--- config.mk ---
export PLATFORM = ihp-sg13g2
export DESIGN_NAME = fsm_seq_ctrl
export DESIGN_NICKNAME = d
export VERILOG_FILES = /design/src/rtl/fsm_seq_ctrl.sv
export SDC_FILE = /design/constraint.sdc
export NUM_CORES = 1
export LEC_CHECK = 0
export ABC_AREA = 1
export BUFFER_PORTS_ARGS = -buffer_cell sg13g2_buf_2
export CAP_MARGIN = 40
export CORE_MARGIN = 20
export CORE_UTILIZATION = 30
export CTS_CLUSTER_DIAMETER = 30
export DETAILED_ROUTE_END_ITERATION = 12
export PLACE_DENSITY_LB_ADDON = 0.08
export SLEW_MARGIN = 5
export SYNTH_ARGS = -nofsm -noshare
export SYNTH_HDL_FRONTEND = slang
export SYNTH_SLANG_ARGS = --single-unit
--- constraint.sdc ---
create_clock -name clk -period 1.19 [get_ports clk]
set_input_delay 0.0595 -clock clk [delete_from_list [all_inputs] [get_ports clk]]
set_output_delay 0.0595 -clock clk [all_outputs]
set_load 0.01 [all_outputs]
--- src/rtl/fsm_seq_ctrl.sv ---
// Table-driven 3-bit sequencer with a writable 16x6 next-state/output
// table and IDLE/RUN control for free-run, single-step and halt.
module fsm_seq_ctrl #(
  parameter logic [2:0] RESET_STATE = 3'd2
) (
  input  logic       clk,
  input  logic       reset,
  input  logic       a,
  input  logic       cfg_we,
  input  logic [3:0] cfg_addr,
  input  logic [5:0] cfg_data,
  input  logic       start,
  input  logic       stop,
  input  logic       step,
  input  logic       rewind,
  input  logic       clr_err,
  output logic [2:0] saida,
  output logic [2:0] state,
  output logic       running,
  output logic       done,
  output logic       cfg_err,
  output logic [7:0] step_count
);

  typedef enum logic {IDLE, RUN} ctl_t;

  ctl_t       ctl, ctl_nxt;
  logic [5:0] tbl [16];
  logic [5:0] dout;
  logic [2:0] nxt;
  logic       adv, rew, halt, wr, err_set;

  assign dout    = tbl[{state, a}];
  assign nxt     = dout[5:3];
  assign saida   = dout[2:0];
  assign running = (ctl == RUN);

  always_comb begin
    ctl_nxt = ctl;
    adv     = 1'b0;
    rew     = 1'b0;
    halt    = 1'b0;
    wr      = 1'b0;
    err_set = 1'b0;
    case (ctl)
      IDLE: begin
        wr = cfg_we;
        if (rewind) begin
          rew = 1'b1;
        end else begin
          adv = step;
          if (start && !stop)
            ctl_nxt = RUN;
        end
      end
      RUN: begin
        err_set = cfg_we;
        if (stop) begin
          ctl_nxt = IDLE;
        end else if (nxt == state) begin
          ctl_nxt = IDLE;
          halt    = 1'b1;
        end else begin
          adv = 1'b1;
        end
      end
      default: ctl_nxt = IDLE;
    endcase
  end

  always_ff @(posedge clk or negedge reset) begin
    if (!reset)
      ctl <= IDLE;
    else
      ctl <= ctl_nxt;
  end

  // Lookups above use the pre-write contents on a write edge.
  always_ff @(posedge clk or negedge reset) begin
    if (!reset) begin
      for (int i = 0; i < 16; i++)
        tbl[i] <= 6'h00;
    end else if (wr) begin
      tbl[cfg_addr] <= cfg_data;
    end
  end

  always_ff @(posedge clk or negedge reset) begin
    if (!reset) begin
      state      <= RESET_STATE;
      step_count <= 8'd0;
    end else if (rew) begin
      state      <= RESET_STATE;
      step_count <= 8'd0;
    end else if (adv) begin
      state <= nxt;
      if (step_count != 8'hff)
        step_count <= step_count + 8'd1;
    end
  end

  always_ff @(posedge clk or negedge reset) begin
    if (!reset) begin
      done    <= 1'b0;
      cfg_err <= 1'b0;
    end else begin
      done    <= halt;
      cfg_err <= err_set | (cfg_err & ~clr_err);
    end
  end

endmodule

==> results of run 1 <==
worst min-delay path by stage:
stage           startpoint       to  slack, ns
2_1_floorplan      clr_err  cfg_err       0.14
3_3_place_gp       clr_err  cfg_err       0.20
3_5_place_dp       clr_err  cfg_err       0.21
4_1_cts        cfg_data[5]  tbl[95]      0.003
5_1_grt        cfg_data[5]  tbl[95]       0.01
6_report       cfg_data[5]  tbl[95]       0.01
metal layers:
metal / wire (µm) / GRT usage / up-vias
Metal1: - / - / 2607
Metal2: 12100 / 0.150 / 2250
Metal3: 10000 / 0.0974 / 47
Metal4: 174 / 0 / 0
Metal5: 0 / 0 / -
cell type report:
class                   instances  area, µm²  share of cell area
repair buffers                189       2180               0.172
clock buffers                  30        844              0.0665
inverters                      50        296              0.0233
clock inverters                 2       10.9            0.000858
flip-flops and latches        110       5390               0.425
multi-input cells             458       3970               0.313
logic make-up after synthesis:
kind of cell / after synthesis / synth area share
buffers and inverters: 96 / 0.0859
AOI/OAI and AO/OA: 163 / 0.147
and+or+nand+nor: 295 / 0.235
DFF: 110 / 0.532
sequential cells by signal, summed over array words and instances (netlist names):
name,cells
cfg_err,1
running,1
tbl,96
step_count,8
state,3
done,1
through the flow:
step,worst slack [ns],total power [mW]
global route,-0.429,14.6
CTS,-0.320,13.3
floorplan,-0.0478,8.74
finish,-0.310,13.9
detailed placement,-0.280,9.72
global placement,-0.238,9.71
where the power goes:
| part | total, mW | switching [mW] | internal, mW |
|---|---|---|---|
| Sequential | 6.72 | 0.363 | 6.36 |
| Combinational | 3.87 | 1.86 | 2.01 |
| Clock | 3.28 | 1.13 | 2.14 |
| Total | 13.9 | 3.35 | 10.5 |
timing repair:
item / 4_1_cts / 5_1_grt
hold buffers: 5 / 0
setup buffers: 6 / 12
pin swaps: 6 / 31
setup endpoints to repair: 16 / 93
resized for setup: 22 / 55
endpoints found under the hold margin: 3 / 0
worst max-delay path: stages, from the launching register on:
cell and delay, ns:
dfrbpq_2 0.26, buf_8 0.11, buf_8 0.08, buf_2 0.07
nand2_1 0.04, nand3_1 0.09, nand3_1 0.06, nand3_1 0.10
nand2_1 0.06, nand2_1 0.06, nand2_2 0.04, nand2_2 0.05
nand2_2 0.04, nand2_2 0.07, nand2_2 0.07, buf_8 0.09
nand2_2 0.05, nand2_2 0.03
synth_stat cells:
library cell	count
a21o_1	1
a21oi_1	28
a22oi_1	3
buf_1	31
buf_16	3
buf_2	3
buf_4	3
buf_8	6
dfrbpq_1	110
inv_1	45
inv_2	3
inv_4	1
inv_8	1
nand2_1	161
nand2_2	4
nand2b_1	22
nand3_1	58
nand3b_1	6
nor2_1	24
nor2_2	2
nor2b_1	8
nor2b_2	1
nor3_1	9
o21ai_1	131
==> flow_summary_export.csv, run 1 <==
group,metric,value,unit
grt,grt_pass1_wl,34.7,mm
detailed_routing,ant_nets,0,
status,violations,"max-fanout violations, negative setup slack",
cts,htreeDepth,4,
worst_setup_path,critPathKind,"flip-flop to flip-flop",
cts,cts_tree,"done",
sta,max_freq,0.666,GHz
yosys,postSynthCellCount,664,
min_path,hold_class,"input pin to flip-flop",
worst_setup_path,worstSetupEndpoint,"step_count[4]",
grt,grt_pass1_vias,5052,
sta,rsz0062_at_grt,"true",
floorplan,die_w,224,µm
placement,dp_hpwl,17.1,mm
sta,tns,-4.13,ns
detailed_routing,wl_per_cell,26.6,µm
grt,antenna_found_initial,0,
yosys,synth_seq_cells,110,
worst_setup_path,end_kind,"flip-flop",
yosys,synth.avg_cell_area,15.2,µm²
sta,setup_violations,16,
placement,io_buffers,35,
sta,fin_crit,1.50,ns
yosys,synth_top_area_cell,"dfrbpq_1",
sta,skew,0.00401,ns
yosys,yosysSeqAreaShare,0.532,
cts,clk_latency,0.30,ns
placement,placedCellCount,785,
placement,dpl_cell_area,11000,µm²
detailed_routing,drcViolationCount,0,
cts,cts_root_buf,"buf_8",
yosys,synth_top_cell_area_share,0.532,
worst_setup_path,critPathLaunchType,"flip-flop",
worst_setup_path,ff2ff_path_depth,17,
grt,grt-ovfl-total,0,
min_path,holdPathStages,3,
sta,tightest_slew,0.264,ns
finish,layout_commonest_cell,"nand2_1",
yosys,netlist_top_cells_area,"dfrbpq_1 53%, o21ai_1 12%, nand2_1 12%",
floorplan,die-area,50000,µm²
worst_setup_path,r2r-end,"step_count[4]",
finish,fin_cells,839,
sta,drv_fanout,1,
sta,fin_crit_sh,1.26,
cts,clk_pin_slew_worst_paths,0.03,ns
yosys,synth_nets,683,
power,powerDensity,1090,nW/µm²
finish,drive_above_1_share,0.175,
status,status,"finished with violations",
sta,final_max_slew_viol_count,0,
run,drv_cap,0,
worst_setup_path,reg2reg_from,"state[1]",
finish,syn_to_final_growth,25.4,%
finish,antenna_cells,0,
floorplan,placementRows,47,
sta,hold-worst-slack,0.0102,ns
floorplan,core,32600,µm²
finish,design_area,12700,µm²
detailed_routing,drt-total-wl,22.3,mm
detailed_routing,viasPerCell,5.85,
sta,fin_ws,-0.310,ns
placement,gp_congestion,0.479,
worst_setup_path,rrSetupSlack,-0.31,ns
floorplan,start_util,0.311,
sta,hold_violations,0,
detailed_routing,drt-pass1-iter-count,4,
finish,nets,845,
worst_setup_path,cp.arrival,1.69,ns
power,ir_drop,26.6,mV
yosys,synthDistinctLibCells,24,
floorplan,die_h,224,µm
finish,postLayoutCoreUtil,0.390,
detailed_routing,dr.first_iter.drc_count,164,
finish,fillers,2098,
yosys,yosys_warnings,1,
grt,track_usage,0.0604,
grt,grt_max_degree,17,
finish,layout_common_cells,"145 x nand2_1, 131 x o21ai_1, 109 x dfrbpq_1",
floorplan,nWellTaps,0,
worst_setup_path,cp-startpoint,"state[1]",
cts,clk_path_buf_depth,2,
sta,slew_headroom,0.895,
worst_setup_path,required,1.38,ns
floorplan,pin_count,36,
power,power_leakage,1320,nW
cts,cts_buffers,17,
yosys,synth_area,10100,µm²
worst_setup_path,critPathMaxFanout,7,
cts,cts.sinks,110,
detailed_routing,num_vias,4904,
No activity file was read; power rests on OpenSTA's default activity.
==> run 2, diff against run 1 <==
==> constraint.sdc (replaced) <==
create_clock -name clk -period 1.19 [get_ports clk]
set_input_delay 0.119 -clock clk [delete_from_list [all_inputs] [get_ports clk]]
set_output_delay 0.119 -clock clk [all_outputs]
set_load 0.01 [all_outputs]
==> flow_summary_export.csv, run 2 (synthesized netlist as in run 1, its figures left out) <==
group,metric,value,unit
finish,syn_to_final_growth,23.3,%
status,status,"finished with violations",
worst_setup_path,cp.arrival,1.35,ns
sta,drv_fanout,1,
floorplan,die_w,224,µm
cts,cts_buffers,17,
worst_setup_path,critPathMaxStageDelay,0.25,ns
worst_setup_path,crit_path_frequent_cell,"o21ai_1",
detailed_routing,routed-wl-metal4,139,µm
worst_setup_path,critPathKind,"flip-flop to output pin",
cts,clk_pin_slew_worst_paths,0.03,ns
sta,hold-worst-slack,0.0342,ns
worst_setup_path,cp_top_family,"compound AO/OA/AOI/OAI gates",
detailed_routing,wl_per_cell,26.6,µm
finish,layout_commonest_cell,"nand2_1",
finish,layout_common_cells,"155 x nand2_1, 131 x o21ai_1, 109 x dfrbpq_1",
power,powerDensity,1080,nW/µm²
floorplan,core,32600,µm²
sta,tns,-3.79,ns
detailed_routing,drt-total-wl,22.2,mm
power,power_leakage,1320,nW
detailed_routing,ant_nets,0,
finish,drive_above_1_share,0.160,
floorplan,placementRows,47,
detailed_routing,num_vias,4854,
sta,tightest_slew,0.262,ns
finish,largest_register,"tbl",
sta,fin_crit,1.47,ns
finish,largest_reg_flops,96,
min_path,hold_class,"input pin to flip-flop",
sta,skew,0.0244,ns
run,drv_cap,0,
worst_setup_path,critPathLaunchType,"flip-flop",
floorplan,nWellTaps,0,
grt,grt_max_degree,17,
floorplan,pin_count,36,
power,ir_drop,24.7,mV
finish,antenna_cells,0,
detailed_routing,dr.first_iter.drc_count,159,
worst_setup_path,cp_cell_sequence,"buf_8 > buf_16 > buf_16 > a21oi_2 > o21ai_1 > o21ai_1 > a22oi_1 > o21ai_1 > buf_2",
sta,hold_violations,0,
sta,fin_crit_sh,1.23,
finish,fin_cells,836,
grt,track_usage,0.0607,
cts,htreeDepth,4,
placement,dpl_cell_area,11100,µm²
floorplan,die_h,224,µm
sta,max_freq,0.681,GHz
detailed_routing,wl_metal2,11.9,mm
floorplan,start_util,0.311,
detailed_routing,drcViolationCount,0,
detailed_routing,viasPerCell,5.81,
worst_setup_path,critPathMaxFanout,7,
placement,placedCellCount,787,
detailed_routing,dr_wl_metal3,10.2,mm
sta,rsz0062_at_grt,"true",
grt,grt_pass1_vias,5112,
detailed_routing,maxUsedRoutingLayer,"Metal4",
cts,cts.sinks,110,
grt,grt-ovfl-total,0,
placement,io_buffers,35,
worst_setup_path,required,1.07,ns
finish,fillers,2141,
cts,cts_tree,"done",
placement,dp_hpwl,17.1,mm
sta,setup_violations,16,
cts,clk_path_buf_depth,2,
cts,clk_latency,0.32,ns
floorplan,die-area,50000,µm²
grt,grt_pass1_wl,34.8,mm
detailed_routing,drt-pass1-iter-count,4,
sta,slew_headroom,0.896,
sta,final_max_slew_viol_count,0,
worst_setup_path,crit_buf_inv,4,
cts,cts_root_buf,"buf_8",
finish,top_regs,"tbl x96, step_count x8, state x3",
finish,nets,842,
status,violations,"max-fanout violations, negative setup slack",
grt,antenna_found_initial,0,
worst_setup_path,end_kind,"output pin",
sta,fin_ws,-0.278,ns
worst_setup_path,critical-path-slowest-cell,"dfrbpq_2",
finish,design_area,12500,µm²
placement,gp_congestion,0.475,
-- run 2: what timing repair did --
item	4_1_cts	5_1_grt
pin swaps	8	32
hold buffers	2	2
setup buffers	3	10
gates resized for setup	27	25
setup endpoints to repair	16	83
hold endpoints to repair	1	1
-- run 2: worst register-to-register path, delay by kind of cell (launching register included) --
family,cells,stage delay [ns]
AND/OR/NAND/NOR,13,0.77
flip-flops,1,0.25
buffers and inverters,4,0.34
-- run 2: final timing paths --
kind	startpoint	endpoint	slack [ns]	cells past startpoint
max reg2reg	state[1]	step_count[0]	-0.27	17
max	state[1]	saida[0]	-0.28	9
max in group asynchronous	reset	tbl[60]	0.64	3
min	stop	done	0.03	3
min in group asynchronous	reset	tbl[50]	0.07	1
min reg2reg	tbl[45]	tbl[45]	0.29	2
-- run 2: final cells by class --
| class | instances | area (µm²) | share of cell area |
|---|---|---|---|
| Clock buffer | 30 | 844 | 0.0676 |
| Clock inverter | 2 | 10.9 | 0.000872 |
| Inverter | 50 | 298 | 0.0238 |
| Multi-Input combinational cell | 458 | 3930 | 0.315 |
| Sequential cell | 110 | 5390 | 0.432 |
| Timing Repair Buffer | 186 | 2010 | 0.161 |
-- run 2: through the flow --
| stage | total power [mW] | setup WS, ns | utilization |
|---|---|---|---|
| final | 13.5 | -0.278 | 0.383 |
| after detailed placement | 9.75 | -0.290 | 0.340 |
| after global routing | 14.2 | -0.411 | 0.383 |
| after CTS | 13.4 | -0.301 | 0.374 |
| after global placement | 9.72 | -0.287 | 0.340 |
| after floorplan | 8.74 | -0.0478 | - |
-- run 2: where the power goes --
group	switching [mW]	total, mW	internal, mW
clock	1.14	3.29	2.15
combinational	1.78	3.50	1.72
sequential	0.362	6.72	6.36
total	3.28	13.5	10.2
-- run 2: layer usage --
metal | global-route usage | vias up
Metal1 | - | 2606
Metal2 | 0.147 | 2216
Metal3 | 0.101 | 32
Metal4 | 0 | 0
Metal5 | 0 | -
==> run 3, diff against run 2 <==
--- a/config.mk
+++ b/config.mk
@@ -9,7 +9,7 @@
 export BUFFER_PORTS_ARGS = -buffer_cell sg13g2_buf_2
 export CAP_MARGIN = 40
 export CORE_MARGIN = 20
-export CORE_UTILIZATION = 30
+export CORE_UTILIZATION = 40
 export CTS_CLUSTER_DIAMETER = 30
 export DETAILED_ROUTE_END_ITERATION = 12
 export PLACE_DENSITY_LB_ADDON = 0.08
==> flow_summary_export.csv, run 3 (synthesized netlist as in run 1, its figures left out) <==
group,metric,value,unit
grt,busiest_layer,"Metal2",
cts,cts_root_buf,"buf_8",
finish,antenna_cells,0,
power,pwr-share-clk,0.237,
worst_setup_path,reg2reg_from,"state[1]",
worst_setup_path,cp-startpoint,"state[1]",
cts,clk_latency,0.30,ns
power,switching_power,3.34,mW
floorplan,die_h,199,µm
grt,grt-ovfl-total,0,
run,drv_cap,0,
finish,fillers,1464,
worst_setup_path,cp_cell_sequence,"buf_8 > buf_16 > buf_16 > nor2_1 > nand3b_1 > nand3_1 > nand3_1 > nand2_2 > nand2_2 > nand2_2 > nand2_2 > nand2_2 > nand2_2 > nand2_2 > buf_1 > nand2_2 > nand2_1",
detailed_routing,drt-total-wl,21.3,mm
placement,dp_slack,-0.298,ns
detailed_routing,wl_per_cell,25.2,µm
sta,final_max_slew_viol_count,0,
floorplan,nWellTaps,0,
worst_setup_path,cp.arrival,1.69,ns
worst_setup_path,critical-path-slowest-cell,"dfrbpq_2",
floorplan,die_w,199,µm
finish,largest_register,"tbl",
status,status,"finished with violations",
worst_setup_path,critPathLaunchType,"flip-flop",
sta,fin_crit_sh,1.27,
worst_setup_path,critPathMaxFanout,6,
worst_setup_path,critPathKind,"flip-flop to flip-flop",
finish,largest_reg_flops,96,
finish,layout_common_cells,"145 x nand2_1, 131 x o21ai_1, 119 x buf_1",
worst_setup_path,critPathMaxStageDelay,0.25,ns
grt,track_usage,0.0742,
status,violations,"max-fanout violations, negative setup slack",
power,powerDensity,1090,nW/µm²
grt,grt_pass1_wl,33.5,mm
placement,dp_hpwl,16.3,mm
finish,nets,854,
worst_setup_path,crit_path_frequent_cell,"nand2_2",
sta,tightest_slew,0.255,ns
sta,skew,0.00306,ns
sta,slew_headroom,0.898,
power,ir_drop,12.8,mV
detailed_routing,drcViolationCount,0,
cts,htreeDepth,4,
min_path,hold_class,"input pin to flip-flop",
floorplan,start_util,0.411,
placement,gp_congestion,0.485,
placement,io_buffers,35,
power,internal_power,10.4,mW
cts,cts.sinks,110,
sta,drv_fanout,1,
sta,hold-worst-slack,0.0359,ns
detailed_routing,num_vias,5021,
worst_setup_path,required,1.37,ns
sta,fin_crit,1.51,ns
cts,clk_path_buf_depth,2,
worst_setup_path,end_kind,"flip-flop",
power,switching_share,0.244,
finish,syn_to_final_growth,24.6,%
grt,grt_max_degree,17,
finish,drive_above_1_share,0.169,
cts,cts_tree,"done",
sta,fin_ws,-0.319,ns
finish,postLayoutCoreUtil,0.512,
sta,setup_violations,16,
power,pwr-share-seq,0.491,
power,power_leakage,825,nW
floorplan,core,24600,µm²
detailed_routing,drt-pass1-iter-count,4,
grt,use_metal2,0.174,
floorplan,die-area,39600,µm²
sta,max_freq,0.663,GHz
sta,hold_violations,0,
cts,cts_buffers,17,
grt,grt_use_metal3,0.127,
detailed_routing,dr.first_iter.drc_count,228,
detailed_routing,viasPerCell,5.92,
floorplan,placementRows,41,
min_path,worstHoldStart,"stop",
sta,tns,-4.39,ns
grt,grt_pass1_vias,5161,
sta,rsz0062_at_grt,"true",
finish,top_regs,"tbl x96, step_count x8, state x3",
grt,antenna_found_initial,0,
finish,layout_commonest_cell,"nand2_1",
grt,use_metal4,0,
detailed_routing,ant_nets,0,
cts,clk_pin_slew_worst_paths,0.03,ns
floorplan,pin_count,36,
power,combinationalPowerShare,0.272,
## run 3: per-stage QoR
step           std cells  instance area (µm²)  total power, mW
3_5_place_dp         794                11100             9.80
6_report             848                12600             13.7
5_1_grt              848                12600             14.4
4_1_cts              834                12300             13.5
2_1_floorplan        664                10100             8.74
3_3_place_gp         794                11100             9.75
## run 3: final timing paths
kind	end	slack, ns	depth (start not counted)
setup / recovery	step_count[2]	-0.32	17
hold / removal	running	0.04	3
setup reg to reg	step_count[2]	-0.32	17
hold reg to reg	tbl[8]	0.29	2
max in group asynchronous	tbl[56]	0.67	3
min in group asynchronous	tbl[64]	0.25	2
## run 3: timing repair
item,4_1_cts,5_1_grt
pin swaps,12,26
hold endpoints to repair,2,0
gates resized for setup,29,35
hold buffers,3,0
cloned,0,0
setup endpoints to repair,17,59
setup buffers,6,14
## run 3: power by group through the flow
stage / logic, mW / clock network (mW) / registers (mW)
after floorplan: 2.07 / 0 / 6.67
after global placement: 3.01 / 0 / 6.74
after detailed placement: 3.04 / 0 / 6.75
after CTS: 3.45 / 3.32 / 6.72
after global routing: 4.16 / 3.45 / 6.78
final: 3.73 / 3.25 / 6.72
## run 3: area by class of cell
type                            count  area [µm²]  area share
Sequential cell                   110        5390       0.427
Inverter                           50         298      0.0236
Clock inverter                      2        10.9    0.000863
Clock buffer                       30         844      0.0669
Timing Repair Buffer              198        2110       0.167
Multi-Input combinational cell    458        3960       0.314
## run 3: critical path, delay by kind of cell, from the launching register on
family        cells  cell delay, ns
buf+inv           4            0.33
flops             1            0.25
simple gates     13            0.83
## run 3: per-layer routing
layer,part of all wire,wire (µm)
Metal2,0.52,11200
Metal3,0.47,9960
Metal5,0.00033,7
Metal4,0.0095,202
